### src/rtl/mac_seq_ctrl.sv
// Dot-product sequencer: walks N operand pairs from two synchronous RAMs through one shared mac.
// Optional watchdog on the mac handshake is enabled by defining MAC_SEQ_CTRL_TIMEOUT_EN.
module mac_seq_ctrl #(
  parameter int DATA_WIDTH = 32,
  parameter int ADDR_WIDTH = 8
`ifdef MAC_SEQ_CTRL_TIMEOUT_EN
  ,
  parameter int TIMEOUT = 255
`endif
) (
  input  logic                  clk,
  input  logic                  rst,
  input  logic                  start,
  input  logic [ADDR_WIDTH:0]   num_terms,
  output logic                  busy,
  output logic                  done,
  output logic [DATA_WIDTH-1:0] result,
  output logic                  mem_rd_en,
  output logic [ADDR_WIDTH-1:0] w_addr,
  output logic [ADDR_WIDTH-1:0] x_addr,
  input  logic [DATA_WIDTH-1:0] w_data,
  input  logic [DATA_WIDTH-1:0] x_data,
  output logic                  mac_clr,
  output logic [DATA_WIDTH-1:0] mac_a,
  output logic [DATA_WIDTH-1:0] mac_b,
  output logic                  mac_start,
  input  logic [DATA_WIDTH-1:0] mac_dout,
  input  logic                  mac_busy
`ifdef MAC_SEQ_CTRL_TIMEOUT_EN
  ,
  output logic                  err
`endif
);

  typedef enum logic [2:0] {
    S_IDLE    = 3'd0,
    S_CLEAR   = 3'd1,
    S_FETCH   = 3'd2,
    S_LOAD    = 3'd3,
    S_ISSUE   = 3'd4,
    S_WAIT_HI = 3'd5,
    S_WAIT_LO = 3'd6,
    S_DONE    = 3'd7
  } state_t;

  localparam logic [ADDR_WIDTH:0] N_MAX = {1'b1, {ADDR_WIDTH{1'b0}}};

  state_t                state_q, state_d;
  logic [ADDR_WIDTH:0]   n_q, n_d;
  logic [ADDR_WIDTH-1:0] idx_q, idx_d;
  logic [ADDR_WIDTH-1:0] addr_q, addr_d;
  logic [DATA_WIDTH-1:0] result_q, result_d;
  logic [DATA_WIDTH-1:0] mac_a_q, mac_a_d;
  logic [DATA_WIDTH-1:0] mac_b_q, mac_b_d;
  logic                  busy_q, busy_d;
  logic                  done_q, done_d;
  logic                  mem_rd_en_q, mem_rd_en_d;
  logic                  mac_clr_q, mac_clr_d;
  logic                  mac_start_q, mac_start_d;
  logic                  last_s;
  logic                  tmo_hit_s;
`ifdef MAC_SEQ_CTRL_TIMEOUT_EN
  logic [31:0]           tmo_q, tmo_d;
  logic                  err_q, err_d;

  assign tmo_hit_s = (tmo_q == 32'(TIMEOUT));
`else
  assign tmo_hit_s = 1'b0;
`endif

  assign last_s = ({1'b0, idx_q} == (n_q - (ADDR_WIDTH+1)'(1)));

  // Next-state, datapath and registered-output decode
  always_comb begin
    state_d  = state_q;
    n_d      = n_q;
    idx_d    = idx_q;
    result_d = result_q;
    mac_a_d  = mac_a_q;
    mac_b_d  = mac_b_q;
`ifdef MAC_SEQ_CTRL_TIMEOUT_EN
    err_d    = err_q;
`endif
    case (state_q)
      S_IDLE: begin
        if (start) begin
`ifdef MAC_SEQ_CTRL_TIMEOUT_EN
          err_d = 1'b0;
`endif
          if (num_terms == {(ADDR_WIDTH+1){1'b0}}) begin
            result_d = {DATA_WIDTH{1'b0}};
            state_d  = S_DONE;
          end else begin
            n_d     = (num_terms > N_MAX) ? N_MAX : num_terms;
            idx_d   = {ADDR_WIDTH{1'b0}};
            state_d = S_CLEAR;
          end
        end else begin
          state_d = S_IDLE;
        end
      end
      S_CLEAR: state_d = S_FETCH;
      S_FETCH: state_d = S_LOAD;
      S_LOAD: begin
        mac_a_d = w_data;
        mac_b_d = x_data;
        state_d = S_ISSUE;
      end
      S_ISSUE: state_d = S_WAIT_HI;
      S_WAIT_HI: begin
        if (mac_busy) begin
          state_d = S_WAIT_LO;
        end else if (tmo_hit_s) begin
          state_d = S_DONE;
`ifdef MAC_SEQ_CTRL_TIMEOUT_EN
          err_d   = 1'b1;
`endif
        end else begin
          state_d = S_WAIT_HI;
        end
      end
      S_WAIT_LO: begin
        if (!mac_busy) begin
          if (last_s) begin
            result_d = mac_dout;
            state_d  = S_DONE;
          end else begin
            idx_d   = idx_q + ADDR_WIDTH'(1);
            state_d = S_FETCH;
          end
        end else if (tmo_hit_s) begin
          state_d = S_DONE;
`ifdef MAC_SEQ_CTRL_TIMEOUT_EN
          err_d   = 1'b1;
`endif
        end else begin
          state_d = S_WAIT_LO;
        end
      end
      S_DONE:  state_d = S_IDLE;
      default: state_d = S_IDLE;
    endcase

`ifdef MAC_SEQ_CTRL_TIMEOUT_EN
    // Counter restarts on every state change so each wait phase gets its own budget
    if ((state_d != state_q) || ((state_q != S_WAIT_HI) && (state_q != S_WAIT_LO))) begin
      tmo_d = 32'd0;
    end else begin
      tmo_d = tmo_q + 32'd1;
    end
`endif

    busy_d      = (state_d != S_IDLE);
    done_d      = (state_d == S_DONE);
    mem_rd_en_d = (state_d == S_FETCH);
    mac_clr_d   = (state_d == S_CLEAR);
    mac_start_d = (state_d == S_ISSUE);
    addr_d      = (state_d == S_FETCH) ? idx_d : addr_q;
  end

  // FSM state, job context and registered outputs
  always_ff @(posedge clk) begin
    if (rst) begin
      state_q     <= S_IDLE;
      n_q         <= {(ADDR_WIDTH+1){1'b0}};
      idx_q       <= {ADDR_WIDTH{1'b0}};
      addr_q      <= {ADDR_WIDTH{1'b0}};
      result_q    <= {DATA_WIDTH{1'b0}};
      mac_a_q     <= {DATA_WIDTH{1'b0}};
      mac_b_q     <= {DATA_WIDTH{1'b0}};
      busy_q      <= 1'b0;
      done_q      <= 1'b0;
      mem_rd_en_q <= 1'b0;
      mac_clr_q   <= 1'b0;
      mac_start_q <= 1'b0;
`ifdef MAC_SEQ_CTRL_TIMEOUT_EN
      tmo_q       <= 32'd0;
      err_q       <= 1'b0;
`endif
    end else begin
      state_q     <= state_d;
      n_q         <= n_d;
      idx_q       <= idx_d;
      addr_q      <= addr_d;
      result_q    <= result_d;
      mac_a_q     <= mac_a_d;
      mac_b_q     <= mac_b_d;
      busy_q      <= busy_d;
      done_q      <= done_d;
      mem_rd_en_q <= mem_rd_en_d;
      mac_clr_q   <= mac_clr_d;
      mac_start_q <= mac_start_d;
`ifdef MAC_SEQ_CTRL_TIMEOUT_EN
      tmo_q       <= tmo_d;
      err_q       <= err_d;
`endif
    end
  end

  assign busy      = busy_q;
  assign done      = done_q;
  assign result    = result_q;
  assign mem_rd_en = mem_rd_en_q;
  assign w_addr    = addr_q;
  assign x_addr    = addr_q;
  assign mac_clr   = mac_clr_q;
  assign mac_a     = mac_a_q;
  assign mac_b     = mac_b_q;
  assign mac_start = mac_start_q;
`ifdef MAC_SEQ_CTRL_TIMEOUT_EN
  assign err       = err_q;
`endif

endmodule

### config.mk
export PLATFORM = asap7
export DESIGN_NAME = mac_seq_ctrl
export DESIGN_NICKNAME = d
export VERILOG_FILES = /design/src/rtl/mac_seq_ctrl.sv
export SDC_FILE = /design/constraint.sdc
export NUM_CORES = 1
export LEC_CHECK = 0
export ABC_AREA = 1
export ABC_CLOCK_PERIOD_IN_PS = 505
export BUFFER_PORTS_ARGS = -buffer_cell BUFx2_ASAP7_75t_R
export CAP_MARGIN = 15
export CORE_MARGIN = 0.5
export CORE_UTILIZATION = 39
export CORNER = WC
export DETAILED_ROUTE_END_ITERATION = 8
export PLACE_DENSITY = 0.65
export SYNTH_ARGS = -nofsm -noshare
export SYNTH_HDL_FRONTEND = slang
export SYNTH_SLANG_ARGS = --single-unit
export TNS_END_PERCENT = 20
### constraint.sdc
# times in ps, capacitances in fF
create_clock -name clk -period 505 [get_ports clk]
set_input_delay 25.25 -clock clk [delete_from_list [all_inputs] [get_ports clk]]
set_output_delay 25.25 -clock clk [all_outputs]
set_load 1 [all_outputs]
* Yosys cells after proc, flatten, opt, wreduce, memory -nomap -nowiden
Index checks and enable logic that the tools add are counted.
Operators by class: add/subtract/negate cells 2, $lt $le $gt $ge 1, equal/unequal tests 16, multiplexer cells 17, bitwise logic cells 1, reductions and logical operators 6
Operators by type and width (count):
- 32-bit 2-to-1 mux | 4
- 32-bit case mux with 2 select lines | 1
- 8-bit 2-to-1 mux | 4
- 3-bit case mux with 8 select lines | 1
- 3-bit equality test, second input constant | 6
- 8-bit case mux with 2 select lines | 1
- 3-bit 2-to-1 mux | 4
- 3-bit by 2-bit equality test with 1-bit output, second input constant | 3
- 8-bit by 9-bit equality test with 1-bit output | 1
- 9-bit greater-than comparator, second input constant | 1
- 9-bit logical NOT | 1
- 9-bit 2-to-1 mux | 1
- 9-bit by 1-bit subtractor with 9-bit output, second input constant | 1
- 8-bit by 1-bit adder with 8-bit output, second input constant | 1
- 2-bit inequality test, second input constant | 4
- 3-bit by 1-bit equality test with 1-bit output, second input constant | 2
- 5-bit AND reduction | 1
- 3-bit logical NOT | 1
- 3-bit AND reduction | 1
- 3-bit nonzero test | 1
- 2-bit 2-to-1 mux | 1
- 2-bit nonzero test | 1
- 1-bit NOT | 1
Word-level totals: flip-flop bits (word level) 129, input port bits 109, logic and storage cells 55

* Depth between registers and ports, before layout
Gate-level depths: netlist of run 1.
depth after elaboration 6, mapped depth 15, gate-level depth less buffers 14

* Worst setup path after synthesis of run 1
No wires, ideal clock.
kind register to register, from register n_q[2], to register result_q[2], in the netlist result[2], arrival 498.0 ps, slack -21.6 ps, cell stages (with the launch flop) 12, cell sequence DFFHQNx1 NAND2x2 NOR2x1 NAND2x1 NAND2x1 XOR2x2 NAND2x2 INVx2 NAND3x2 AND3x1 BUFx3 AO22x2
Between the ends: longest elaborated chain between the ends 4
Ends and longest elaborated chain:
- start, declared | RTL line 49 | logic [ADDR_WIDTH:0] n_q, n_d;
- start signal, assigned | RTL line 165 | n_q <= {(ADDR_WIDTH+1){1'b0}};
- start signal, assigned | RTL line 182 | n_q <= n_d;
- 9-bit by 1-bit subtractor with 9-bit output | RTL line 71 | assign last_s = ({1'b0, idx_q} == (n_q - (ADDR_WIDTH+1)'(1)));
- 8-bit by 9-bit equality test with 1-bit output | RTL line 71
- 2-bit inequality test (no source line)
- 5-bit AND reduction (no source line)
- end signal, assigned | RTL line 168 | result_q <= {DATA_WIDTH{1'b0}};
- end signal, assigned | RTL line 185 | result_q <= result_d;
- end, declared | RTL line 52 | logic [DATA_WIDTH-1:0] result_q, result_d;
Every way passes these cells. A chain may end at the register's enable or synchronous reset.

* Worst setup path in the final report of run 1
from register n_q[0], to register result_q[5], in the netlist result[5]
The elaborated chain is that of the path after synthesis.

==> results of run 1 <==
-- worst max-delay path by stage --
stage | from | end | slack [ps] | depth (start not counted)
global route | n_q[1]$_SDFFE_PP0P_ | result[24]$_SDFFE_PP0P_ | -65 | 13
global placement | n_q[1]$_SDFFE_PP0P_ | result[0]$_SDFFE_PP0P_ | -35 | 10
detailed placement | n_q[0]$_SDFFE_PP0P_ | result[1]$_SDFFE_PP0P_ | -37 | 11
floorplan | n_q[3]$_SDFFE_PP0P_ | w_addr[0]$_SDFFE_PP0P_ | -8 | 13
finish | n_q[0]$_SDFFE_PP0P_ | result[5]$_SDFFE_PP0P_ | -40 | 13
CTS | n_q[0]$_SDFFE_PP0P_ | result[24]$_SDFFE_PP0P_ | -43 | 13
-- power breakdown --
part           leakage [nW]  switching, mW  internal, mW
Clock                   131          0.115         0.186
Sequential              331        0.00378         0.253
Combinational          1380         0.0647        0.0624
Total                  1840          0.183         0.501
-- routing by layer --
| metal | vias to the layer above | GRT usage (%) | share of wire (%) |
|---|---|---|---|
| M7 | - | 0 | 0 |
| M6 | 0 | 0 | 0.043 |
| M5 | 4 | 3.18 | 4.1 |
| M4 | 151 | 4.16 | 11 |
| M3 | 608 | 19.6 | 47 |
| M2 | 4288 | 23.0 | 37 |
| M1 | 3336 | - | - |
-- flip-flops by register name, summed over array words and instances (netlist names) --
register and count:
mem_rd_en 1, mac_a 32, state_q 3, result 32, busy 1, n_q 9, mac_clr 1, w_addr 8
mac_b 32, done 1, idx_q 8, mac_start 1
-- per-stage QoR --
step                      area [sq um]  hold slack (ps)
after floorplan                   97.4             59.5
after global placement             111             64.1
after detailed placement           111             64.9
after CTS                          134           0.0557
after global routing               134           0.0301
final                              134             4.58
-- layout by cell type, fill, tap and decap left out, drive strengths merged --
master,instances
AND2,16
AND3,43
AO21,3
AO22,32
AO32,9
AOI21,16
AOI22,2
BUF,511
CKINVDC,4
DFFHQN,129
INV,160
NAND2,35
NAND3,13
NOR2,47
NOR3,2
OA21,4
OA211,64
OAI21,21
OR3,2
OR4,66
XNOR2,1
XOR2,10
-- timing repair --
action / in CTS / in global routing
setup endpoints to repair: 48 / 55
hold endpoints to repair: 113 / 6
cloned: 1 / 0
hold buffers: 214 / 6
setup buffers: 2 / 1
pin swaps: 10 / 7
gates resized for setup: 4 / 1
-- cell families after synthesis --
kind of cell              Yosys count
buffers and inverters             290
and+or+nand+nor                   223
AOI/OAI and AO/OA                 151
DFF                               129
xor gates and xnor gates           11
-- synth_stat cells (all sizes together) --
cell type and count:
NAND3 13, AO32 9, OR3 2, NOR2 47
INV 154, AOI21 16, NOR3 2, OAI21 21
AOI22 2, XNOR2 1, OA211 64, XOR2 10
BUF 136, AO22 32, OR4 66, AND2 16
AO21 3, NAND2 35, DFFHQN 129, AND3 42
OA21 4
-- area by class of cell --
| type | instances | area [sq um] | area share, % |
|---|---|---|---|
| clock buffer | 22 | 5.23 | 3.89 |
| clock inverter | 10 | 1.95 | 1.45 |
| inverter | 154 | 6.85 | 5.10 |
| multi-input combinational | 386 | 43.1 | 32.1 |
| sequential | 129 | 37.7 | 28.0 |
| tap | 116 | 3.38 | 2.52 |
| timing repair buffer | 489 | 36.3 | 27.0 |
-- critical path: cells and delay by family (launching register included) --
| kind | cells | cell delay (ps) |
|---|---|---|
| and+or+nand+nor | 7 | 231 |
| buffers and inverters | 3 | 102 |
| DFF | 1 | 108 |
| AOI/OAI and AO/OA | 3 | 91 |
==> results.json, run 1 <==
{
  "nNetsFinal": 1286,
  "synth_nets": 913,
  "total_power_uw": 686,
  "synth-compound-area-share_pct": 19.0,
  "synth_comb_area_leader": "simple AND/OR/NAND/NOR gates",
  "routed_wirelength_microns": 2350,
  "core_area_sq_um": 246,
  "violations": "negative setup slack",
  "min_path_cells": 4,
  "crit_path_start_kind": "flip-flop",
  "wl_m3_microns": 1110,
  "die_w_microns": 16.8,
  "syn_area_sq_um": 97.1,
  "first_global_vias": 7970,
  "wl_m2_microns": 870,
  "grt_overflow": 0,
  "die_h_microns": 16.8,
  "finalSetupTns_ps": -1590,
  "cts_tree": "done",
  "p_leak_nw": 1840,
  "clk_pin_slew_worst_paths_ps": 24,
  "avgSynthCellArea_sq_um": 0.121,
  "netlist_instances": 804,
  "yosysSeqAreaShare_pct": 38.8,
  "port_buffers": 225,
  "final_cells": 1306,
  "regToRegEndpoint": "result[5]$_SDFFE_PP0P_",
  "fin_skew_ps": 8.59,
  "dieArea_sq_um": 281,
  "synth_area_leaders": "DFFHQNx1, BUFx2, OA211x2, OR4x1, INVx1",
  "grt_pass1_wl_microns": 3730,
  "max_freq_ghz": 1.84,
  "ys_seq_elements": 129,
  "r2r_slack_ps": -40,
  "fill_cells": 1161,
  "worstMarginPinSlew_ps": 282,
  "fin_util_pct": 54.7,
  "status": "complete, but fails checks",
  "holdCritPathClass": "in2reg",
  "synth_top_cell_by_area": "DFFHQNx1",
  "cp-end-kind": "flip-flop",
  "routedWlPerCell_microns": 1.80,
  "dp.cells": 1050,
  "min_period_ps": 545,
  "cp_slowest_cell": "DFFHQNx1",
  "r2r_start": "n_q[0]$_SDFFE_PP0P_",
  "setup_viol": 48,
  "layout_setup_ws_ps": -39.9,
  "dp_hpwl_microns": 1540,
  "avgViaCountPerCell": 6.42,
  "vias": 8387,
  "synth_fa_ha_area_share_pct": 0,
  "clock_latency_ps": 124,
  "cp.required_ps": 620,
  "synth_top_area_share_pct": 38.8,
  "yosys_warnings": 1,
  "drt_pass1_iterations": 4,
  "grt_max_degree": 58,
  "period_share_pct": 108,
  "drive_gt1_share_pct": 56.1,
  "slew_violations": 0,
  "detail-route-antenna-nets": 0,
  "worst_hold_startpoint": "w_data[3]",
  "htreeDepth": 4,
  "gp_routability_congestion": 0.560,
  "ys_types": 30,
  "path_max_fanout": 21,
  "powerDensity_mw_per_mm2": 5100,
  "synth_xor_area_share_pct": 1.82,
  "drt_iter0_markers": 158,
  "area_growth_pct": 38.6,
  "dpl_worst_slack_ps": -37.4,
  "slew-limit-headroom_pct": 12.0,
  "yosys.area_share.simple_pct": 23.0,
  "rows": 58,
  "peakVddDrop_uv": 2160,
  "io_pins": 226,
  "rsz0062_at_grt": "true",
  "antennaDiodeCount": 0,
  "rr_worst_depth": 13,
  "cts-root-buf": "BUFx4",
  "path_cells": "NAND2x2 -> NOR2x2 -> NAND2x1 -> NAND2x1 -> AOI21x1 -> NOR2x1 -> NAND2x2 -> INVx3 -> NAND3x2 -> BUFx6f -> AOI21x1 -> BUFx6f -> AO22x2",
  "hold_viol_final": 0,
  "clock_sinks": 129,
  "cts_buffers": 17,
  "wl_m4_microns": 264,
  "arrival_ps": 659,
  "clk_path_buf_depth": 2,
  "critPathMaxStageDelay_ps": 108,
  "crit_type": "reg2reg",
  "track_usage_pct": 10.2,
  "maxCapViolations": 0,
  "holdPathEnd": "mac_a[3]$_SDFFE_PP0P_",
  "drc": 0,
  "start_util_pct": 39.4
}
(Power assumes the default switching activity.)
==> inputs of run 2 (changes only) <==
CORE_UTILIZATION = 49   (was 39)
CTS_BUF_LIST = BUFx4_ASAP7_75t_R BUFx8_ASAP7_75t_R   (was default)
PLACE_DENSITY = 0.79   (was 0.65)
==> results.json, run 2 (synthesized netlist as in run 1, its figures left out) <==
{
  "min_path_cells": 4,
  "slew_violations": 0,
  "cts_buffers": 17,
  "path_cells": "BUFx3 -> XOR2x2 -> NAND2x1 -> NAND2x1 -> NOR2x1 -> NAND3x1 -> NOR2x2 -> NAND3x2 -> AND3x4 -> AO22x1",
  "nNetsFinal": 1221,
  "status": "complete, but fails checks",
  "clock_latency_ps": 116,
  "rr_worst_depth": 10,
  "regToRegEndpoint": "result[0]$_SDFFE_PP0P_",
  "gp_routability_congestion": 0.580,
  "avgViaCountPerCell": 6.51,
  "antennaDiodeCount": 0,
  "fin_skew_ps": 10.8,
  "critPathBufInv": 1,
  "port_buffers": 225,
  "vias": 7986,
  "r2r_slack_ps": -34,
  "core_area_sq_um": 193,
  "max_freq_ghz": 1.86,
  "worst_hold_startpoint": "w_data[24]",
  "wl_m4_microns": 245,
  "min_period_ps": 539,
  "total_power_uw": 577,
  "cp.required_ps": 595,
  "fin_hold_ws_ps": 8.24,
  "drt_iter0_markers": 178,
  "period_share_pct": 107,
  "cts_tree": "done",
  "clk_pin_slew_worst_paths_ps": 25,
  "holdPathEnd": "mac_a[24]$_SDFFE_PP0P_",
  "highest_layer": "M5",
  "rsz0062_at_grt": "true",
  "crit_type": "reg2reg",
  "layout_commonest_cell": "BUFx2",
  "r2r_start": "n_q[1]$_SDFFE_PP0P_",
  "area_growth_pct": 30.6,
  "detail-route-antenna-nets": 0,
  "finalSetupTns_ps": -1198,
  "hold_viol_final": 0,
  "crit_path_start_kind": "flip-flop",
  "crit_cells": 10,
  "htreeDepth": 4,
  "routed_wirelength_microns": 2210,
  "drc": 0,
  "final_cell_mix": "BUFx2, INVx1, DFFHQNx1",
  "dp_hpwl_microns": 1460,
  "grt_max_degree": 54,
  "grt_overflow": 0,
  "setup_viol": 46,
  "slew-limit-headroom_pct": 30.5,
  "first_global_vias": 7678,
  "io_pins": 226,
  "start_util_pct": 50.4,
  "wl_m3_microns": 1090,
  "rows": 51,
  "track_usage_pct": 11.8,
  "crit_top_cell": "NAND2x1",
  "routedWlPerCell_microns": 1.80,
  "drt_pass1_iterations": 4,
  "p_leak_nw": 1710,
  "critPathMaxStageDelay_ps": 104,
  "cp-end-kind": "flip-flop",
  "worstMarginPinSlew_ps": 222,
  "path_max_fanout": 32,
  "layout_setup_ws_ps": -34.1,
  "maxCapViolations": 0,
  "powerDensity_mw_per_mm2": 4550,
  "holdCritPathClass": "in2reg",
  "clk_path_buf_depth": 2,
  "cts-root-buf": "BUFx4",
  "peakVddDrop_uv": 2070,
  "arrival_ps": 629,
  "drive_gt1_share_pct": 53.5,
  "grt_pass1_wl_microns": 3510,
  "crit_family": "simple AND/OR/NAND/NOR gates",
  "die_h_microns": 15.1,
  "dieArea_sq_um": 227,
  "clock_sinks": 129,
  "violations": "negative setup slack",
  "die_w_microns": 15.1,
  "wl_m2_microns": 790,
  "cp_slowest_cell": "DFFHQNx1"
}
-- run 2: per-layer routing --
metal / vias to the layer above / track usage [%]
M4: 136 / 4.89
M3: 605 / 23.7
M6: 0 / 0
M5: 0 / 3.04
M7: - / 0
M1: 3204 / -
M2: 4041 / 25.8
-- run 2: tightest hold or removal path: cells and delay by family --
family / cells / cell delay [ps]
compound gates: 1 / 32
buf+inv: 2 / 41
simple gates: 1 / 19
-- run 2: area by class of cell --
cell class              count  area, sq um
well taps                 102         2.97
inverters                 154         6.84
repair buffers            425         31.3
flip-flops and latches    129         37.7
fillers                   880         65.8
clock inverters            15         2.13
multi-input cells         385         42.9
clock buffers              17         2.90
-- run 2: metrics by stage --
step	setup WS (ps)	util [%]	cells	instance area [sq um]
2_1_floorplan	-7.74	-	804	97.4
3_3_place_gp	-29.5	57.1	1035	110
3_5_place_dp	-33.9	57.1	1035	110
4_1_cts	-30.9	65.7	1224	126
5_1_grt	-52.6	65.8	1227	127
6_report	-34.1	65.8	1227	127
-- run 2: worst max-delay path by stage --
stage	to	from
floorplan	w_addr[0]$_SDFFE_PP0P_	n_q[3]$_SDFFE_PP0P_
CTS	result[0]$_SDFFE_PP0P_	n_q[3]$_SDFFE_PP0P_
finish	result[0]$_SDFFE_PP0P_	n_q[1]$_SDFFE_PP0P_
detailed placement	result[0]$_SDFFE_PP0P_	n_q[1]$_SDFFE_PP0P_
global route	w_addr[0]$_SDFFE_PP0P_	n_q[2]$_SDFFE_PP0P_
global placement	result[0]$_SDFFE_PP0P_	n_q[1]$_SDFFE_PP0P_
-- run 2: repair_timing --
| action | in CTS | in global routing |
|---|---|---|
| pin swaps | 3 | 3 |
| setup endpoints to repair | 47 | 51 |
| hold buffers | 157 | 2 |
| endpoints found under the hold margin | 112 | 2 |
| resized for setup | 2 | 1 |
| setup buffers | 0 | 1 |
-- run 2: power by group --
part	total (mW)	internal (mW)	switching [mW]
clock	0.199	0.0984	0.101
sequential	0.257	0.253	0.00391
combinational	0.120	0.0566	0.0622
total	0.577	0.408	0.167
==> inputs of run 3 (changes only) <==
SKIP_LAST_GASP = 1   (was default)
==> results.json, run 3 (synthesized netlist as in run 1, its figures left out) <==
{
  "area_growth_pct": 30.4,
  "hold_viol_final": 0,
  "gp_routability_congestion": 0.580,
  "final_cells": 1226,
  "critPathMaxStageDelay_ps": 109,
  "multi_input_area_sq_um": 42.9,
  "holdCritPathClass": "in2reg",
  "layout_commonest_cell": "BUFx2",
  "detail-route-antenna-nets": 0,
  "cts_buffers": 17,
  "core_area_sq_um": 193,
  "first_global_vias": 7678,
  "design_area_sq_um": 127,
  "powerDensity_mw_per_mm2": 4550,
  "min_path_cells": 4,
  "finalSetupTns_ps": -1188,
  "clock_latency_ps": 116,
  "slew-limit-headroom_pct": 29.5,
  "rows": 51,
  "fin_util_pct": 65.7,
  "grt_pass1_wl_microns": 3520,
  "peakVddDrop_uv": 2070,
  "drt_pass1_iterations": 4,
  "cp-end-kind": "flip-flop",
  "worstMarginPinSlew_ps": 226,
  "die_w_microns": 15.1,
  "fill_cells": 887,
  "clock_sinks": 129,
  "dpl_cell_area_sq_um": 110,
  "grt_overflow": 0,
  "routedWlPerCell_microns": 1.81,
  "maxCapViolations": 0,
  "status": "complete, but fails checks",
  "cp_slowest_cell": "DFFHQNx1",
  "period_share_pct": 106,
  "avgViaCountPerCell": 6.54,
  "cp.required_ps": 595,
  "p_leak_nw": 1700,
  "violations": "negative setup slack",
  "p_switching_uw": 167,
  "track_usage_pct": 11.8,
  "antennaDiodeCount": 0,
  "dp_hpwl_microns": 1460,
  "seqPwrFrac_pct": 44.6,
  "min_period_ps": 537,
  "drt_iter0_markers": 170,
  "rsz0062_at_grt": "true",
  "slew_violations": 0,
  "htreeDepth": 4,
  "cts_tree": "done",
  "swShare_pct": 28.9,
  "clkPwrFrac_pct": 34.6,
  "io_pins": 226,
  "clk_pin_slew_worst_paths_ps": 25,
  "path_max_fanout": 32,
  "port_buffers": 225,
  "setup_viol": 46,
  "routed_wirelength_microns": 2220,
  "grt_max_degree": 54,
  "vias": 8015,
  "arrival_ps": 627,
  "p_comb_share_pct": 20.8,
  "die_h_microns": 15.1,
  "cts-root-buf": "BUFx4",
  "start_util_pct": 50.4,
  "fin_skew_ps": 10.4,
  "path_cells": "BUFx2 -> AOI21x1 -> INVx1 -> NAND2x1 -> XOR2x2 -> NAND3x1 -> NOR2x2 -> NAND3x2 -> AND3x4 -> AO22x1",
  "dieArea_sq_um": 227,
  "max_freq_ghz": 1.86,
  "clk_path_buf_depth": 2,
  "drive_gt1_share_pct": 53.4,
  "final_cell_mix": "BUFx2, INVx1, DFFHQNx1",
  "crit_type": "reg2reg",
  "nNetsFinal": 1220,
  "seq_area_sq_um": 37.7,
  "layout_setup_ws_ps": -32.3,
  "cts_setup_buffers": 0,
  "dp.cells": 1035,
  "crit_path_start_kind": "flip-flop",
  "rr_worst_depth": 10,
  "drc": 0,
  "power.internal_uw": 408
}
run 3: cell count changes in the layout (fill, tap and decap cells not counted), sizes merged:
cell  change
BUF       -1
run 3: layout make-up:
class	count	share of cell area, %
multi-input combinational	385	33.8
sequential	129	29.8
timing repair buffer	424	24.7
inverter	154	5.40
tap	102	2.35
clock buffer	17	2.29
clock inverter	15	1.68
run 3: repair_timing:
item                                    4_1_cts  5_1_grt
hold buffers                                157        2
endpoints found under the setup margin       47       51
pin swaps                                     0        3
resized for setup                             0        2
endpoints found under the hold margin       112        2
run 3: critical path, delay by kind of cell (launching register included):
kind | cells | cell delay [ps]
xor gates and xnor gates | 1 | 48
DFF | 1 | 109
and+or+nand+nor | 5 | 217
AOI/OAI and AO/OA | 2 | 67
buffers and inverters | 2 | 65
run 3: worst paths after layout:
check,end,slack (ps),startpoint
setup / recovery,result[0]$_SDFFE_PP0P_,-32,n_q[2]$_SDFFE_PP0P_
hold / removal,mac_a[20]$_SDFFE_PP0P_,9,w_data[20]
setup reg to reg,result[0]$_SDFFE_PP0P_,-32,n_q[2]$_SDFFE_PP0P_
hold reg to reg,result[2]$_SDFFE_PP0P_,95,result[2]$_SDFFE_PP0P_
run 3: per-layer routing:
metal	global-route usage, %	up-vias	wire length, microns
M7	0	-	0
M6	0	0	0
M5	3.04	0	89
M4	4.89	137	250
M3	23.7	604	1090
M2	25.9	4072	788
M1	-	3202	-
run 3: metrics by stage:
step                      hold slack, ps  power [mW]  setup slack (ps)
after floorplan                     59.5       0.345             -7.74
after global placement              64.5       0.368             -29.5
after detailed placement            64.1       0.368             -33.9
after CTS                           2.76       0.578             -35.1
after global routing               0.130       0.593             -53.7
final                               8.80       0.576             -32.3
run 3: power groups by stage:
stage	clock network (mW)	registers, mW	logic [mW]
floorplan	0	0.264	0.0809
global placement	0	0.266	0.102
detailed placement	0	0.266	0.102
CTS	0.202	0.257	0.119
global route	0.210	0.257	0.125
finish	0.199	0.257	0.120
